This design was run with a modified .lib file in place of the original IHP SG13G2 PDK's. Gate delays, capacitances and power were changed (see the excerpt below), so these are not the results of the original IHP SG13G2. The PDK's .lef, .gds and wire RC files are unchanged.

[src/rtl/packet_tx.sv]
// Packs up to three FILTER_WIDTH words plus a routed header into one NoC packet.
// Optional packet counter output enabled by defining PACKET_TX_STATS_EN.
module packet_tx #(
    parameter  int FILTER_WIDTH = 8,
    localparam int PKT_WIDTH    = 9 + 3*FILTER_WIDTH
) (
    input  logic                    clk,
    input  logic                    rst,
    input  logic [FILTER_WIDTH-1:0] in_data,
    input  logic [1:0]              in_dest,
    input  logic                    in_type,
    input  logic                    in_last,
    input  logic                    in_valid,
    output logic                    in_ready,
    output logic [PKT_WIDTH-1:0]    pkt_data,
    output logic                    pkt_valid,
    input  logic                    pkt_ready,
    output logic                    busy
`ifdef PACKET_TX_STATS_EN
    ,
    output logic [15:0]             pkt_count
`endif
);

    typedef enum logic {FILL = 1'b0, SEND = 1'b1} state_e;

    state_e                  state_q, state_d;
    logic [1:0]              slot_q, slot_d;
    logic [FILTER_WIDTH-1:0] w0_q, w0_d, w1_q, w1_d, w2_q, w2_d;
    logic [1:0]              dest_q, dest_d;
    logic                    type_q, type_d;
    logic [2:0]              seq_q, seq_d;
    logic [1:0]              x_hop;
    logic                    y_hop;
    logic                    accept, close, fire;

    assign accept = in_valid & in_ready;
    assign close  = accept & (in_last | (slot_q == 2'd2));
    assign fire   = pkt_valid & pkt_ready;

    always_ff @(posedge clk) begin
        if (rst) state_q <= FILL;
        else     state_q <= state_d;
    end

    always_comb begin
        state_d = state_q;
        case (state_q)
            FILL: if (close) state_d = SEND;
            SEND: if (fire)  state_d = FILL;
            default: state_d = FILL;
        endcase
    end

    // in_ready is gated by rst so nothing is accepted while reset is held.
    always_comb begin
        in_ready  = (state_q == FILL) & ~rst;
        pkt_valid = (state_q == SEND);
        busy      = (state_q == SEND) | (slot_q != 2'd0);
    end

    // Unfilled slots stay zero because the payload is cleared on every send.
    always_comb begin
        slot_d = slot_q;
        w0_d   = w0_q;
        w1_d   = w1_q;
        w2_d   = w2_q;
        dest_d = dest_q;
        type_d = type_q;
        seq_d  = seq_q;
        if (fire) begin
            slot_d = 2'd0;
            w0_d   = '0;
            w1_d   = '0;
            w2_d   = '0;
            seq_d  = seq_q + 3'd1;
        end else if (accept) begin
            case (slot_q)
                2'd0: begin
                    w0_d   = in_data;
                    dest_d = in_dest;
                    type_d = in_type;
                end
                2'd1:    w1_d = in_data;
                default: w2_d = in_data;
            endcase
            if (!close) slot_d = slot_q + 2'd1;
        end
    end

    always_ff @(posedge clk) begin
        if (rst) begin
            slot_q <= 2'd0;
            w0_q   <= '0;
            w1_q   <= '0;
            w2_q   <= '0;
            dest_q <= 2'd0;
            type_q <= 1'b0;
            seq_q  <= 3'd0;
        end else begin
            slot_q <= slot_d;
            w0_q   <= w0_d;
            w1_q   <= w1_d;
            w2_q   <= w2_d;
            dest_q <= dest_d;
            type_q <= type_d;
            seq_q  <= seq_d;
        end
    end

    always_comb begin
        x_hop = 2'b10;
        y_hop = 1'b1;
        case (dest_q)
            2'd0: begin x_hop = 2'b10; y_hop = 1'b1; end
            2'd1: begin x_hop = 2'b00; y_hop = 1'b1; end
            2'd2: begin x_hop = 2'b11; y_hop = 1'b0; end
            default: begin x_hop = 2'b10; y_hop = 1'b0; end
        endcase
    end

    assign pkt_data = {w2_q, w1_q, w0_q, seq_q, type_q, y_hop, x_hop, 2'b11};

`ifdef PACKET_TX_STATS_EN
    logic [15:0] cnt_q, cnt_d;

    always_comb begin
        cnt_d = cnt_q;
        if (fire && cnt_q != 16'hFFFF) cnt_d = cnt_q + 16'd1;
    end

    always_ff @(posedge clk) begin
        if (rst) cnt_q <= 16'd0;
        else     cnt_q <= cnt_d;
    end

    assign pkt_count = cnt_q;
`endif

endmodule

[config.mk]
export PLATFORM = ihp-sg13g2
export DESIGN_NAME = packet_tx
export DESIGN_NICKNAME = d
export VERILOG_FILES = /design/src/rtl/packet_tx.sv
export SDC_FILE = /design/constraint.sdc
export NUM_CORES = 1
export LEC_CHECK = 0
export ABC_AREA = 1
export BUFFER_PORTS_ARGS = -buffer_cell sg13g2_buf_1
export CORE_MARGIN = 20
export CORE_UTILIZATION = 48
export CTS_BUF_LIST = sg13g2_buf_8
export CTS_CLUSTER_DIAMETER = 120
export DETAILED_ROUTE_END_ITERATION = 10
export LIB_FILES = /design/modified/sg13g2_stdcell_typ_1p20V_25C.lib
export MAX_ROUTING_LAYER = Metal4
export PLACE_DENSITY = 0.79
export SYNTH_ARGS = -nofsm -noshare
export SYNTH_HDL_FRONTEND = slang
export SYNTH_SLANG_ARGS = --single-unit
export TNS_END_PERCENT = 20
[constraint.sdc]
create_clock -name clk -period 0.85 [get_ports clk]
set_clock_uncertainty 0.15 [all_clocks]
set_input_delay 0.17 -clock clk [delete_from_list [all_inputs] [get_ports clk]]
set_output_delay 0.17 -clock clk [all_outputs]
set_load 0.01 [all_outputs]
[ihp-sg13g2_excerpts/config.mk]
# Excerpt of ihp-sg13g2/config.mk
# The design's config.mk overrides what is set with ?=.
export DONT_USE_CELLS += \
sg13g2_lgcp_1 \
sg13g2_sighold \
sg13g2_slgcp_1 \
sg13g2_dfrbp_2
export IO_PLACER_V ?= Metal2
export IO_PLACER_H ?= Metal3
export CORE_MARGIN ?= 17.5
export PLACE_DENSITY ?= 0.65
export MIN_ROUTING_LAYER    ?= Metal2
export MAX_ROUTING_LAYER    ?= Metal5
[ihp-sg13g2_excerpts/tech.lef]
# Excerpt of ihp-sg13g2/lef/sg13g2_tech.lef
LAYER Metal2
  TYPE ROUTING ;
  DIRECTION VERTICAL ;
  PITCH 0.48 ;
  WIDTH 0.20 ;
END Metal2
LAYER Metal3
  TYPE ROUTING ;
  DIRECTION HORIZONTAL ;
  PITCH 0.42 ;
  WIDTH 0.20 ;
END Metal3
LAYER Metal4
  TYPE ROUTING ;
  DIRECTION VERTICAL ;
  PITCH 0.48 ;
  WIDTH 0.20 ;
END Metal4
LAYER Metal5
  TYPE ROUTING ;
  DIRECTION HORIZONTAL ;
  PITCH 0.42 ;
  WIDTH 0.20 ;
END Metal5
# Excerpt of ihp-sg13g2/lef/sg13g2_stdcell.lef
SITE CoreSite
  CLASS CORE ;
  SIZE 0.48 BY 3.78 ;
END CoreSite
[ihp-sg13g2_excerpts/setRC.tcl]
# Excerpt of ihp-sg13g2/setRC.tcl
# Resistance in kohm and capacitance in pF, per um of wire. Final timing uses extracted values instead.
set_layer_rc -layer Metal2 -resistance 2.53519E-03 -capacitance 1.69121E-04
set_layer_rc -layer Metal3 -resistance 1.54329E-03 -capacitance 1.82832E-04
set_layer_rc -layer Metal4 -resistance 6.31424E-04 -capacitance 1.66454E-04
set_layer_rc -layer Metal5 -resistance 6.84051E-04 -capacitance 8.57431E-05
set_wire_rc -signal -resistance 2.07259E-03 -capacitance 1.73072E-04
set_wire_rc -clock -resistance 2.48603E-03 -capacitance 1.44812E-04
[ihp-sg13g2_excerpts/modified/cells.lib]
/* Modified .lib (not the original IHP SG13G2 values) */
/* Excerpt of the modified library that the flow read. Cells: for some kinds of gate, the type with
   the most total area after synthesis (run 1). Some cells of the worst setup path after layout (run
   1) are included. Some of that path's arcs have their delay table, with only the index points near
   the path's slews and loads. Further tables are examples, with their first few index points only.
   Other cells, attributes and tables are omitted. */
/* /design/modified/sg13g2_stdcell_typ_1p20V_25C.lib (modified) */
library (sg13g2_stdcell_typ_1p20V_25C) {
  delay_model : table_lookup;
  capacitive_load_unit (1,pf);
  leakage_power_unit : "1pW";
  time_unit : "1ns";
  voltage_unit : "1V";
  nom_voltage : 1.2;
  power_lut_template (POWER_7x7ds1) {
    variable_1 : input_transition_time;
    variable_2 : total_output_net_capacitance;
  }
  lu_table_template (TIMING_DELAY_7x7ds1) {
    variable_1 : input_net_transition;
    variable_2 : total_output_net_capacitance;
  }
  power_lut_template (passive_POWER_7x1ds1) {
    variable_1 : input_transition_time;
  }
  cell (sg13g2_a21oi_1) {
    area : 9.072;
    cell_leakage_power : 59.528;
    pin (Y) {
      direction : "output";
      function : "!((A1*A2)+B1)";
      max_capacitance : 0.3;
      timing () {
        related_pin : "A1";
        timing_sense : negative_unate;
        timing_type : combinational;
        cell_rise (TIMING_DELAY_7x7ds1) {
          index_1 ("0.0186, 0.0966, 0.174");
          index_2 ("0.001, 0.0234, 0.039");
          values ( \
            "0.0581686, 0.221592, 0.333233", \
            "0.0900833, 0.261841, 0.374008", \
            "0.107553, 0.29568, 0.409274" \
          );
        }
      }
    }
    pin (A1) {
      direction : "input";
      capacitance : 0.00274267;
    }
    pin (A2) {
      direction : "input";
      capacitance : 0.00277504;
    }
    pin (B1) {
      direction : "input";
      capacitance : 0.00261924;
    }
  }
  cell (sg13g2_buf_2) {
    area : 9.072;
    pin (X) {
      direction : "output";
      function : "A";
      max_capacitance : 0.6;
      timing () {
        related_pin : "A";
        timing_sense : positive_unate;
        timing_type : combinational;
        cell_fall (TIMING_DELAY_7x7ds1) {
          index_1 ("0.0186, 0.0966, 0.174");
          index_2 ("0.001, 0.0468");
          values ( \
            "0.0726468, 0.145856", \
            "0.115821, 0.190577", \
            "0.144207, 0.221229" \
          );
        }
      }
    }
    pin (A) {
      direction : "input";
      capacitance : 0.0024883;
    }
  }
  cell (sg13g2_buf_8) {
    area : 23.5872;
    cell_leakage_power : 415.614;
    pin (X) {
      direction : "output";
      function : "A";
      max_capacitance : 2.4;
      timing () {
        related_pin : "A";
        timing_sense : positive_unate;
        timing_type : combinational;
        cell_fall (TIMING_DELAY_7x7ds1) {
          index_1 ("0.0186, 0.0966");
          index_2 ("0.001, 0.1872");
          values ( \
            "0.0750186, 0.153015", \
            "0.119236, 0.198672" \
          );
        }
      }
      internal_power () {
        related_pin : "A";
        rise_power (POWER_7x7ds1) {
          index_1 ("0.0186, 0.0966");
          index_2 ("0.001, 0.1872");
          values ( \
            "0.0424419, 0.0472959", \
            "0.0416058, 0.0449647" \
          );
        }
      }
    }
    pin (A) {
      direction : "input";
      capacitance : 0.00813749;
    }
  }
  cell (sg13g2_dfrbpq_1) {
    area : 48.9888;
    cell_leakage_power : 214.417;
    pin (Q) {
      direction : "output";
      function : "IQ";
      max_capacitance : 0.3;
    }
    pin (CLK) {
      direction : "input";
      capacitance : 0.00335131;
      internal_power () {
        rise_power (passive_POWER_7x1ds1) {
          index_1 ("0.0186, 0.0966, 0.174");
          values ( \
            "0.0107154, 0.0103407, 0.0103663" \
          );
        }
      }
    }
    pin (D) {
      direction : "input";
      capacitance : 0.00171774;
    }
    pin (RESET_B) {
      direction : "input";
      capacitance : 0.00615486;
    }
    ff (IQ,IQN) {
      clear : "RESET_B'";
      clocked_on : "CLK";
      next_state : "D";
    }
  }
  cell (sg13g2_dfrbpq_2) {
    area : 50.8032;
    pin (Q) {
      direction : "output";
      function : "IQ";
      max_capacitance : 0.6;
      timing () {
        related_pin : "CLK";
        timing_sense : non_unate;
        timing_type : rising_edge;
        cell_fall (TIMING_DELAY_7x7ds1) {
          index_1 ("0.0186, 0.0966");
          index_2 ("0.001, 0.0468");
          values ( \
            "0.141777, 0.194794", \
            "0.173717, 0.226673" \
          );
        }
      }
    }
    pin (CLK) {
      direction : "input";
      capacitance : 0.00336266;
    }
    pin (D) {
      direction : "input";
      capacitance : 0.00172217;
    }
    pin (RESET_B) {
      direction : "input";
      capacitance : 0.00620817;
    }
    ff (IQ,IQN) {
      clear : "RESET_B'";
      clocked_on : "CLK";
      next_state : "D";
    }
  }
  cell (sg13g2_inv_1) {
    area : 5.4432;
    cell_leakage_power : 36.5419;
    pin (Y) {
      direction : "output";
      function : "!(A)";
      max_capacitance : 0.3;
      timing () {
        related_pin : "A";
        timing_sense : negative_unate;
        timing_type : combinational;
        cell_rise (TIMING_DELAY_7x7ds1) {
          index_1 ("0.0186, 0.0966");
          index_2 ("0.001, 0.0234, 0.039");
          values ( \
            "0.0195365, 0.0806521, 0.12173", \
            "0.0378417, 0.12101, 0.163725" \
          );
        }
      }
    }
    pin (A) {
      direction : "input";
      capacitance : 0.00321154;
    }
  }
  cell (sg13g2_nand2_2) {
    area : 10.8864;
    cell_leakage_power : 109.205;
    pin (Y) {
      direction : "output";
      function : "!(A*B)";
      max_capacitance : 0.6;
    }
    pin (A) {
      direction : "input";
      capacitance : 0.00575937;
    }
    pin (B) {
      direction : "input";
      capacitance : 0.00588452;
    }
  }
  cell (sg13g2_nand2b_1) {
    area : 9.072;
    pin (Y) {
      direction : "output";
      function : "!(!A_N*B)";
      max_capacitance : 0.3;
      timing () {
        related_pin : "A_N";
        timing_sense : positive_unate;
        timing_type : combinational;
        cell_fall (TIMING_DELAY_7x7ds1) {
          index_1 ("0.0186, 0.0966, 0.174");
          index_2 ("0.001, 0.0234");
          values ( \
            "0.0714213, 0.180902", \
            "0.108138, 0.218295", \
            "0.130918, 0.241413" \
          );
        }
      }
    }
    pin (A_N) {
      direction : "input";
      capacitance : 0.00230945;
    }
    pin (B) {
      direction : "input";
      capacitance : 0.00311613;
    }
  }
  cell (sg13g2_nor2_1) {
    area : 7.2576;
    cell_leakage_power : 36.4863;
    pin (Y) {
      direction : "output";
      function : "!(A+B)";
      max_capacitance : 0.3;
      timing () {
        related_pin : "A";
        timing_sense : negative_unate;
        timing_type : combinational;
        cell_rise (TIMING_DELAY_7x7ds1) {
          index_1 ("0.0186, 0.0966, 0.174");
          index_2 ("0.001, 0.0234, 0.039");
          values ( \
            "0.0318804, 0.131417, 0.199649", \
            "0.0498641, 0.15507, 0.223532", \
            "0.0596357, 0.175709, 0.245044" \
          );
        }
      }
      internal_power () {
        related_pin : "B";
        rise_power (POWER_7x7ds1) {
          index_1 ("0.0186, 0.0966");
          index_2 ("0.001, 0.0234");
          values ( \
            "0.0029629, 0.00351708", \
            "0.00285225, 0.00318111" \
          );
        }
      }
    }
    pin (A) {
      direction : "input";
      capacitance : 0.00377044;
    }
    pin (B) {
      direction : "input";
      capacitance : 0.00361963;
    }
  }
  cell (sg13g2_tiehi) {
    area : 7.2576;
    cell_leakage_power : 24.3878;
    pin (L_HI) {
      direction : "output";
      function : "1";
    }
  }
}
# results with the modified .lib
# Word-level counts from Yosys, hierarchy flattened
# Index checks and enable logic that the tools add are counted.
[word_totals]
reg_bits = 33
inputBits = 16
out_inout_bits = 36
word_cells = 41
[op_classes]
add_sub_neg = 2
eq_ne = 4
muxes = 5
n_bitwise = 11
reduce_logical = 11
[ops]
columns = ["cell", "count"]
rows = [
  ["$reduce_and 2->1", 4],
  ["$reduce_or 2->1", 3],
  ["$not 1->1", 5],
  ["$and 1x1->1", 4],
  ["$eq 2x1->1 const B", 2],
  ["$eq 2x2->1 const B", 2],
  ["$logic_not 2->1", 2],
  ["$pmux 2 s2", 1],
  ["$add 3x1->3 const B", 1],
  ["$mux 1", 3],
  ["$reduce_and 3->1", 1],
  ["$add 2x1->2 const B", 1],
  ["$or 1x1->1", 2],
  ["$pmux 1 s2", 1],
  ["$reduce_bool 2->1", 1],
]

# Depth between registers and ports, before layout
# Gate-level depths: netlist (run 1).
[depth]
depth_word = 6
mapped_depth = 8
depth_no_buf = 8

# Worst setup path after synthesis (run 1)
# No wires, ideal clock.
[synth_timing]
path_type = "in2reg"
start = "input port rst"
end = "register w2_q[4]"
setup_ns = 0.101
arrival_ns = 0.696
required_time_ns = 0.599
slack_ns = -0.096
stages = 7
path_cell_list = "buf_16 > nor2_2 > nand2_2 > nor2_2 > inv_4 > nor2_1 > nor3_1"
[synth_between]
elab_chain_cells = 4
word_cells_on_any_way = 5
cone_classes = "bitwise: 3; reduce/logical: 2"
[synth_lines]
columns = ["element", "line_no", "text"]
rows = [
  ["from (decl)", "8", "input logic rst,"],
  ["$not 1->1", "57", "in_ready = (state_q == FILL) & ~rst;"],
  ["$and 1x1->1", "57", ""],
  ["via in_ready", "14", "output logic in_ready,"],
  ["$and 1x1->1", "37", "assign accept = in_valid & in_ready;"],
  ["$reduce_and 2->1 (no line)", "-", ""],
  ["to (signal assigned)", "104", "w2_q <= w2_d;"],
  ["to (decl)", "29", "logic [FILTER_WIDTH-1:0] w0_q, w0_d, w1_q, w1_d, w2_q, w2_d;"],
]
# The timed path passes the listed nets, and every way through them passes these cells.
# A chain may end at the register's enable or synchronous reset.

# Worst setup path in the final report (run 1)
[layout_timing]
start = "register state_q (netlist: pkt_valid)"
end = "output port busy"
[layout_between]
elab_chain_cells = 1
[layout_lines]
columns = ["element", "line_no", "text"]
rows = [
  ["from (decl)", "27", "state_e state_q, state_d;"],
  ["from (signal assigned)", "43", "else state_q <= state_d;"],
  ["$or 1x1->1", "59", "busy = (state_q == SEND) | (slot_q != 2'd0);"],
  ["to (decl)", "18", "output logic busy"],
]
# Every way passes these cells.

# The excerpt's cells in the synthesized netlist (run 1)
[synth_cell_usage]
columns = ["lib_cell", "count", "area_um2"]
rows = [
  ["dfrbpq_1", 33, 1616.6],
  ["nor2_1", 65, 471.7],
  ["buf_8", 3, 70.8],
  ["inv_1", 10, 54.4],
  ["nand2_2", 3, 32.7],
  ["nand2b_1", 3, 27.2],
  ["a21oi_1", 1, 9.1],
  ["tiehi", 1, 7.3],
  ["other types (10)", 55, 555.2],
  ["total", 174, 2845.0],
]

# Worst setup path after layout (run 1), arc by arc
# With extracted wires. A load is pins plus wire; the timer also models wire resistance, so a delay can differ from the table's value at that load.
[layout_path_start]
path_type = "reg2out"
launch_clock_arrival_ns = 0.2034
[layout_arcs]
columns = ["lib_cell", "pins", "edges", "input_wire_delay_ns", "input_transition_ns", "load_cap_pF", "cell_delay_ns", "out_arrival_ns"]
rows = [
  ["dfrbpq_2", "CLK -> Q", "rise -> fall", 0.0000, 0.0328, 0.0319, 0.1830, 0.3864],
  ["buf_8", "A -> X", "fall -> fall", 0.0004, 0.0522, 0.0109, 0.0982, 0.4850],
  ["nand2b_1", "A_N -> Y", "fall -> fall", 0.0001, 0.0248, 0.0041, 0.0896, 0.5748],
  ["buf_2", "A -> X", "fall -> fall", 0.0000, 0.0440, 0.0143, 0.1080, 0.6828],
]
[layout_capture]
arrival_ns = 0.6831
required_time_ns = 0.5300
slack_ns = -0.1531

# results with the modified .lib
==> results.toml, run 1 <==
[clock_network]
cts_sinks = 33
cts_root_buffer = "buf_8"
htreeDepth = 3
cts_buffers = 9
clock_path_buffers = 2
clock_latency_ps = 200
cts_tree = "done"
clkSlewWorstSetupHoldPaths_ps = 30

[timing]
rsz0062_at_grt = "yes"
slew_viol_final = 0
slew_headroom_pct = 93.3
fin_ws_ps = -153
setup_viol = 38
tightestPinTransition_ps = 167
finalHoldViolations = 0
fmax_mhz = 997
drv_fanout = 0
min_period_ps = 1000
finalCritPeriodShare_pct = 118

[yosys]
ys.flop_type = "dfrbpq_1"
synth.most_common_cell = "nor2_1"
syn_area_mm2 = 0.00284
yosys.area.top_type = "dfrbpq_1"
yosysSeqAreaShare_pct = 56.8
synth_common_cells = "65 x nor2_1, 33 x dfrbpq_1, 31 x nor3_1"
ys_types = 18
synth_top_area_share_pct = 56.8
yosys_warnings = 1
synth.area.top_cells = "dfrbpq_1 57%, nor2_1 17%, nor3_1 9.9%, nor2b_1 2.9%, buf_8 2.5%"
ys_seq_elements = 33
avgSynthCellArea_um2 = 16.4
syn_inst = 174

[detailed_routing]
via_count = 1401
drt-pass1-iter-count = 4
drc = 0
vias_per_cell = 4.70
postRouteAntennaNets = 0
drt_iter0_markers = 53
wire_per_inst_um = 21.0
postRouteWirelength_mm = 6.25

[placed_design]
dp_hpwl_mm = 4.60
gp_congestion = 0.635
pre_cts_ws_ps = -222
io_buffers = 49
place_area_mm2 = 0.00356

[worst_setup_path]
critical_path_buf_inv_count = 2
endpoint_kind = "primary output"
start_kind = "flip-flop"
crit_slowest_cell = "dfrbpq_2"
worstPathArrival_ps = 680
cpPeakStageDelay_ps = 180
cpLargestDelayFamily = "buffers and inverters"
path_cells = "buf_8 > nand2b_1 > buf_2"
worstPathMaxFanout = 4
worstSetupPathType = "flip-flop to primary output"
cp.required_ps = 530

[grt]
grt_antenna_before_repair = 0
grt_pass1_vias = 1474
track_usage_pct = 8.98
grt_first_pass_wirelength_mm = 9.63
grt_overflow_total = 0
grt_start_max_net_pins = 9

[power_and_ir_drop]
leakage_nw = 53.3
switching_share_pct = 17.6
finalPower_w = 0.00389
p_int_w = 0.00320
power.density_mw_per_mm2 = 927
combPwrFrac_pct = 9.1
p_sw_w = 0.000683
p_seq_share_pct = 54.6
ir_drop_mv = 6.17
clockPowerShare_pct = 36.3

[finish]
post-route-cell-area_mm2 = 0.00419
drive_gt1_share_pct = 29.9
antennaDiodeCount = 0
areaGrowthSynthToFinish_pct = 47.4
final_nets = 309

[floorplanning]
die_x_um = 117
die-area_mm2 = 0.0137
core_area_mm2 = 0.00552
start_util_pct = 51.6
rows = 19
tap_cells = 0
io_pins = 52
die_h_um = 117

[run_status]
status = "finished with violations"
violations = "negative setup slack"

[run]
maxCapViolations = 0

[hold_path]
hp-class = "input port to flip-flop"
## metal layers
| metal | routed length (um) | track usage, % |
|---|---|---|
| Metal2 | 3560 | 17.1 |
| Metal3 | 2650 | 9.62 |
| Metal4 | 44 | 0 |
| Metal5 | 0 | - |
## tightest hold or removal path: stages
cell and delay [ps]:
buf_1 70, nor2_1 40, nor2_1 50, nor2b_1 20
## registers in the layout, indices dropped and copies added, names as in the netlist
signal	cells
type_q	1
w0_q	8
w2_q	8
w1_q	8
pkt_valid	1
seq_q	3
dest_q	2
slot_q	2
## cells in the final DEF, fill, tap and decap left out, types with 2 or more instances in the layout
master	instances
dfrbpq_2	4
dlygate4sd3_1	3
nor2_2	28
nand2_1	2
tiehi	35
nor3_2	9
dfrbpq_1	29
nor2b_2	5
nand2b_1	3
nand2_2	3
buf_4	2
nor3_1	23
inv_2	3
buf_1	54
nor2b_1	6
nor2_1	39
buf_8	19
buf_2	15
inv_1	14
## layout make-up
| class | count | area, um^2 |
|---|---|---|
| Inverter | 11 | 78.0 |
| Multi-Input combinational cell | 119 | 1140 |
| Timing Repair Buffer | 84 | 842 |
| Tie cell | 35 | 254 |
| Fill cell | 234 | 1320 |
| Sequential cell | 33 | 1620 |
| Clock inverter | 7 | 38.1 |
| Clock buffer | 9 | 212 |
## cell families after synthesis
group / share of synthesized area (%)
simple gates: 34.2
flops: 56.8
buf+inv: 8.42
compound gates: 0.319
other cells: 0.255
## path summary, 6_finish.rpt
kind                                      startpoint                      to  slack (ps)  cells past startpoint
worst max-delay path            pkt_valid$_SDFF_PP0_                    busy        -150                      3
worst max register to register  pkt_valid$_SDFF_PP0_  slot_q[0]$_SDFFE_PP0P_        -110                      6
worst min-delay path                         in_last  slot_q[0]$_SDFFE_PP0P_          30                      4
worst min register to register  w0_q[3]$_SDFFE_PP0P_    w0_q[3]$_SDFFE_PP0P_         100                      2
## power groups by stage
stage / Clock (W) / Sequential (W) / Combinational [W]
after floorplan: 0 / 0.00214 / 0.000177
after detailed placement: 0 / 0.00214 / 0.000272
after CTS: 0.00143 / 0.00212 / 0.000322
final: 0.00141 / 0.00212 / 0.000354
after global placement: 0 / 0.00213 / 0.000271
after global routing: 0.00150 / 0.00212 / 0.000385
## through the flow
step | instances | TNS, ps | utilization, % | hold WS, ps
floorplan | 208 | -2500 | - | 87.8
global placement | 273 | -5440 | 64.6 | 94.8
detailed placement | 273 | -5840 | 64.6 | 99.7
CTS | 298 | -2000 | 73.9 | 26.5
global route | 298 | -4740 | 76.0 | 24.9
finish | 298 | -2550 | 76.0 | 26.4
## timing repair
action	4_1_cts	5_1_grt
pin swaps	21	5
endpoints found under the setup margin	38	42
resized for setup	34	33
setup buffers	6	0
hold buffers	3	0
hold endpoints to repair	3	0
(Power assumes the default switching activity.)
==> run 2, diff against run 1 <==
--- a/config.mk
+++ b/config.mk
@@ -13,7 +13,6 @@
 export CTS_CLUSTER_DIAMETER = 120
 export DETAILED_ROUTE_END_ITERATION = 10
 export LIB_FILES = /design/modified/sg13g2_stdcell_typ_1p20V_25C.lib
-export MAX_ROUTING_LAYER = Metal4
 export PLACE_DENSITY = 0.79
 export SYNTH_ARGS = -nofsm -noshare
 export SYNTH_HDL_FRONTEND = slang
# results with the modified .lib
==> run 2 against run 1 <==
The flow still finishes with violations (negative setup slack). Count of clock-buffer cells in the layout did not move. Critical path depth did not move. Final cell count did not move. Power barely moved. Combinational power barely moved. Non-clock buffer count did not move.
==> results.toml, run 2 (synthesized netlist as in run 1, its figures left out) <==
[floorplanning]
io_pins = 52
start_util_pct = 51.6
die_h_um = 117
die_x_um = 117
die-area_mm2 = 0.0137
core_area_mm2 = 0.00552
tap_cells = 0
rows = 19

[clock_network]
cts_root_buffer = "buf_8"
cts_sinks = 33
cts_tree = "done"
clock_latency_ps = 200
clock_path_buffers = 2
clkSlewWorstSetupHoldPaths_ps = 30
cts_buffers = 9
htreeDepth = 3

[detailed_routing]
postRouteWirelength_mm = 6.25
drc = 0
drt-pass1-iter-count = 4
wl_metal2_mm = 3.56
metal3_length_mm = 2.64
via_count = 1402
postRouteAntennaNets = 0
drt_iter0_markers = 38
wl_metal4_um = 49
top_layer_used = "Metal4"
vias_per_cell = 4.70
wire_per_inst_um = 21.0

[worst_setup_path]
cpPeakStageDelay_ps = 180
worstPathMaxFanout = 4
cpLargestDelayFamily = "buffers and inverters"
endpoint_kind = "primary output"
path_cells = "buf_8 > nand2b_1 > buf_2"
cp.required_ps = 530
worstSetupPathType = "flip-flop to primary output"
crit_slowest_cell = "dfrbpq_2"
start_kind = "flip-flop"
worstPathArrival_ps = 680
critical_path_buf_inv_count = 2

[timing]
hold_ws_ps = 25.5
fmax_mhz = 995
slew_headroom_pct = 93.5
drv_fanout = 0
tightestPinTransition_ps = 162
finalHoldViolations = 0
min_period_ps = 1000
finalCritPeriodShare_pct = 118
rsz0062_at_grt = "yes"
setup_viol = 38
slew_viol_final = 0
fin_ws_ps = -155

[finish]
antennaDiodeCount = 0
most-common-layout-cells = "55 x buf_1, 40 x nor2_1, 35 x tiehi"
reg_top3 = "w0_q: 8 flops, w1_q: 8 flops, w2_q: 8 flops"
drive_gt1_share_pct = 28.9
nFillCells = 234
final_nets = 309
final_common_cell = "buf_1"
areaGrowthSynthToFinish_pct = 47.1

[grt]
grt_pass1_vias = 1469
grt_first_pass_wirelength_mm = 9.56
grt_start_max_net_pins = 9
track_usage_pct = 6.41
grt_antenna_before_repair = 0
grt_overflow_total = 0

[run_status]
violations = "negative setup slack"
status = "finished with violations"

[run]
maxCapViolations = 0

[power_and_ir_drop]
ir_drop_mv = 6.33
leakage_nw = 53.6
power.density_mw_per_mm2 = 928

[placed_design]
io_buffers = 49
gp_congestion = 0.514
pre_cts_ws_ps = -222
dp_hpwl_mm = 4.60

[hold_path]
hp-class = "input port to flip-flop"
==> run 2: changes by cell type in the layout (fill, tap and decap cells not counted) <==
| cell | before | now |
|---|---|---|
| buf_1 | 54 | 55 |
| buf_2 | 15 | 14 |
| inv_2 | 3 | 2 |
| nor2_2 | 28 | 27 |
| nor2_1 | 39 | 40 |
| inv_1 | 14 | 15 |
==> run 2: cell type report <==
type / count / area, um^2 / share of cell area, %
Clock buffer: 9 / 212 / 5.07
Clock inverter: 7 / 38.1 / 0.910
Inverter: 11 / 76.2 / 1.82
Multi-Input combinational cell: 119 / 1140 / 27.3
Sequential cell: 33 / 1620 / 38.8
Tie cell: 35 / 254 / 6.07
Timing Repair Buffer: 84 / 840 / 20.1
==> run 2: repair_timing <==
| item | in CTS | in global routing |
|---|---|---|
| pin swaps | 21 | 5 |
| gates resized for setup | 34 | 30 |
| endpoints found under the hold margin | 3 | 0 |
| hold buffers | 3 | 0 |
| endpoints found under the setup margin | 38 | 41 |
| gates cloned | 0 | 0 |
| setup buffers | 6 | 0 |
==> run 2: stage by stage <==
| step | total power, W | std cells | util, % | cell area [um^2] | TNS, ps |
|---|---|---|---|---|---|
| after CTS | 0.00387 | 298 | 73.9 | 4080 | -2000 |
| after detailed placement | 0.00241 | 273 | 64.6 | 3560 | -5840 |
| after global routing | 0.00400 | 298 | 75.9 | 4190 | -4730 |
| final | 0.00389 | 298 | 75.9 | 4190 | -2610 |
| after global placement | 0.00241 | 273 | 64.6 | 3560 | -5440 |
| after floorplan | 0.00232 | 208 | - | 3090 | -2500 |
==> run 2: worst paths after layout <==
kind | to | cells past startpoint | startpoint | slack (ps)
max | busy | 3 | pkt_valid$_SDFF_PP0_ | -150
min | slot_q[0]$_SDFFE_PP0P_ | 4 | in_last | 30
max reg2reg | slot_q[0]$_SDFFE_PP0P_ | 6 | pkt_valid$_SDFF_PP0_ | -100
min reg2reg | w0_q[3]$_SDFFE_PP0P_ | 2 | w0_q[3]$_SDFFE_PP0P_ | 100
==> run 2: worst reg2reg max path, stage by stage (launching register included) <==
cell      delay, ps
dfrbpq_2        180
nor3_2          120
nand2_2         160
buf_1           130
nor2_1           50
nor2_1           30
nor2b_1          30
==> run 2: layer usage <==
layer   vias up  GRT usage [%]
Metal1      782              -
Metal2      606           16.8
Metal3       14           9.70
Metal4        0              0
Metal5        -              0
==> run 2: power breakdown <==
part	switching [W]	internal, W	total, W
clock	0.000484	0.000927	0.00141
combinational	0.000178	0.000175	0.000353
sequential	0.0000219	0.00210	0.00212
==> run 3, diff against run 2 <==
--- a/config.mk
+++ b/config.mk
@@ -7,13 +7,16 @@
 export LEC_CHECK = 0
 export ABC_AREA = 1
 export BUFFER_PORTS_ARGS = -buffer_cell sg13g2_buf_1
+export CELL_PAD_IN_SITES_DETAIL_PLACEMENT = 0
+export CELL_PAD_IN_SITES_GLOBAL_PLACEMENT = 1
+export CORE_ASPECT_RATIO = 1.4
 export CORE_MARGIN = 20
-export CORE_UTILIZATION = 48
+export CORE_UTILIZATION = 37
 export CTS_BUF_LIST = sg13g2_buf_8
 export CTS_CLUSTER_DIAMETER = 120
 export DETAILED_ROUTE_END_ITERATION = 10
 export LIB_FILES = /design/modified/sg13g2_stdcell_typ_1p20V_25C.lib
-export PLACE_DENSITY = 0.79
+export PLACE_DENSITY_LB_ADDON = 0.1
 export SYNTH_ARGS = -nofsm -noshare
 export SYNTH_HDL_FRONTEND = slang
 export SYNTH_SLANG_ARGS = --single-unit
# results with the modified .lib
==> run 3 against run 2 <==
The run still ends with negative setup slack unresolved. Combinational power up 7.6%. Die area up 20%. Final cell count up 0.67%. Setup slack better by 14 ps. Fmax up 1.4%. Via count down 2.5%.
==> results.toml, run 3 (synthesized netlist as in run 1, its figures left out) <==
[timing]
drv_fanout = 0
setup_tns_ps = -2650
slew_viol_final = 0
hold_ws_ps = 29.1
fin_ws_ps = -141
rsz0062_at_grt = "yes"
setup_viol = 36
finalHoldViolations = 0
tightestPinTransition_ps = 176
slew_headroom_pct = 93.0
finalCritPeriodShare_pct = 117
fmax_mhz = 1010
min_period_ps = 991

[run_status]
violations = "negative setup slack"
status = "finished with violations"

[detailed_routing]
postRouteAntennaNets = 0
wire_per_inst_um = 21.2
vias_per_cell = 4.56
drc = 0
postRouteWirelength_mm = 6.37
drt-pass1-iter-count = 4
via_count = 1367
metal3_length_mm = 2.56
drt_iter0_markers = 37
wl_metal2_mm = 3.69
wl_metal4_um = 123

[finish]
reg_top3 = "w0_q: 8 flops, w1_q: 8 flops, w2_q: 8 flops"
final_nets = 311
areaGrowthSynthToFinish_pct = 49.4
most-common-layout-cells = "51 x buf_1, 47 x nor2_1, 35 x tiehi"
antennaDiodeCount = 0
post-route-cell-area_mm2 = 0.00425
nFillCells = 430
final_common_cell = "buf_1"
drive_gt1_share_pct = 28.3
stdcell_count = 300

[power_and_ir_drop]
ir_drop_mv = 4.33
power.density_mw_per_mm2 = 925
finalPower_w = 0.00393
leakage_nw = 94.3

[worst_setup_path]
timing.rr.end = "w0_q[4]$_SDFFE_PP0P_"
crit_path_end = "busy"
worstSetupPathType = "flip-flop to primary output"
start_kind = "flip-flop"
worst_setup_path_startpoint = "pkt_valid$_SDFF_PP0_"
endpoint_kind = "primary output"
worstPathArrival_ps = 670
worstPathMaxFanout = 4
timing.rr.start = "pkt_valid$_SDFF_PP0_"
cp.required_ps = 530
r2r_setup_slack_ps = -100
reg2regPathDepth = 6

[floorplanning]
io_pins = 52
start_util_pct = 39.2
rows = 26
tap_cells = 0
die-area_mm2 = 0.0164
die_x_um = 114
core_area_mm2 = 0.00726
die_h_um = 144

[clock_network]
clock_latency_ps = 200
cts_sinks = 33
htreeDepth = 3
cts_tree = "done"
clock_path_buffers = 2
cts_buffers = 9
clkSlewWorstSetupHoldPaths_ps = 30
cts_root_buffer = "buf_8"

[grt]
track_usage_pct = 5.72
grt_overflow_total = 0
grt_antenna_before_repair = 0
grt_start_max_net_pins = 9
grt_first_pass_wirelength_mm = 9.69
grt_pass1_vias = 1496

[placed_design]
io_buffers = 49
gp_congestion = 0.525
dp_hpwl_mm = 4.90
place_area_mm2 = 0.00359
placed_cells = 277

[run]
maxCapViolations = 0

[hold_path]
hp-class = "input port to flip-flop"
run 3: how the worst min path moves through the flow:
stage | start | endpoint | slack, ps | cells past startpoint
2_1_floorplan | type_q$_SDFFE_PP0P_ | type_q$_SDFFE_PP0P_ | 90 | 2
3_3_place_gp | type_q$_SDFFE_PP0P_ | type_q$_SDFFE_PP0P_ | 100 | 2
3_5_place_dp | w1_q[1]$_SDFFE_PP0P_ | w1_q[1]$_SDFFE_PP0P_ | 100 | 2
4_1_cts | in_data[7] | w2_q[7]$_SDFFE_PP0P_ | 20 | 3
5_1_grt | in_data[7] | w2_q[7]$_SDFFE_PP0P_ | 30 | 3
6_report | in_data[0] | w2_q[0]$_SDFFE_PP0P_ | 30 | 3
run 3: per-layer routing:
layer | share of wire (%) | GRT usage, % | vias to the layer above
Metal5 | 0 | 0 | -
Metal4 | 1.9 | 0 | 0
Metal3 | 40 | 8.27 | 16
Metal2 | 58 | 15.5 | 561
Metal1 | - | - | 790
run 3: layout make-up:
type                    instances  area (um^2)  share of cell area [%]
flip-flops and latches         33         1630                    38.3
repair buffers                 86          929                    21.9
clock buffers                   9          212                    5.00
tie cells                      35          254                    5.98
multi-input cells             119         1110                    26.1
inverters                      11         79.8                    1.88
clock inverters                 7         38.1                   0.897
run 3: worst max-delay path, cell delays in order, from the launching register on:
cell and delay, ps:
dfrbpq_2 180, buf_8 100, nand2b_1 90, buf_2 100
run 3: power by group:
group	switching [W]	internal [W]
clock network	0.000501	0.000927
registers	0.0000219	0.00210
logic	0.000176	0.000204
total	0.000699	0.00323
run 3: timing repair:
| action | 4_1_cts | 5_1_grt |
|---|---|---|
| pin swaps | 15 | 4 |
| endpoints found under the setup margin | 38 | 44 |
| hold endpoints to repair | 3 | 0 |
| resized for setup | 37 | 31 |
| hold buffers | 3 | 0 |
| setup buffers | 3 | 1 |
run 3: through the flow:
step | utilization [%] | setup WS [ps]
final | 58.5 | -141
after global routing | 58.5 | -193
after CTS | 56.0 | -163
after detailed placement | 49.4 | -228
after global placement | 49.4 | -239
after floorplan | - | -96.5
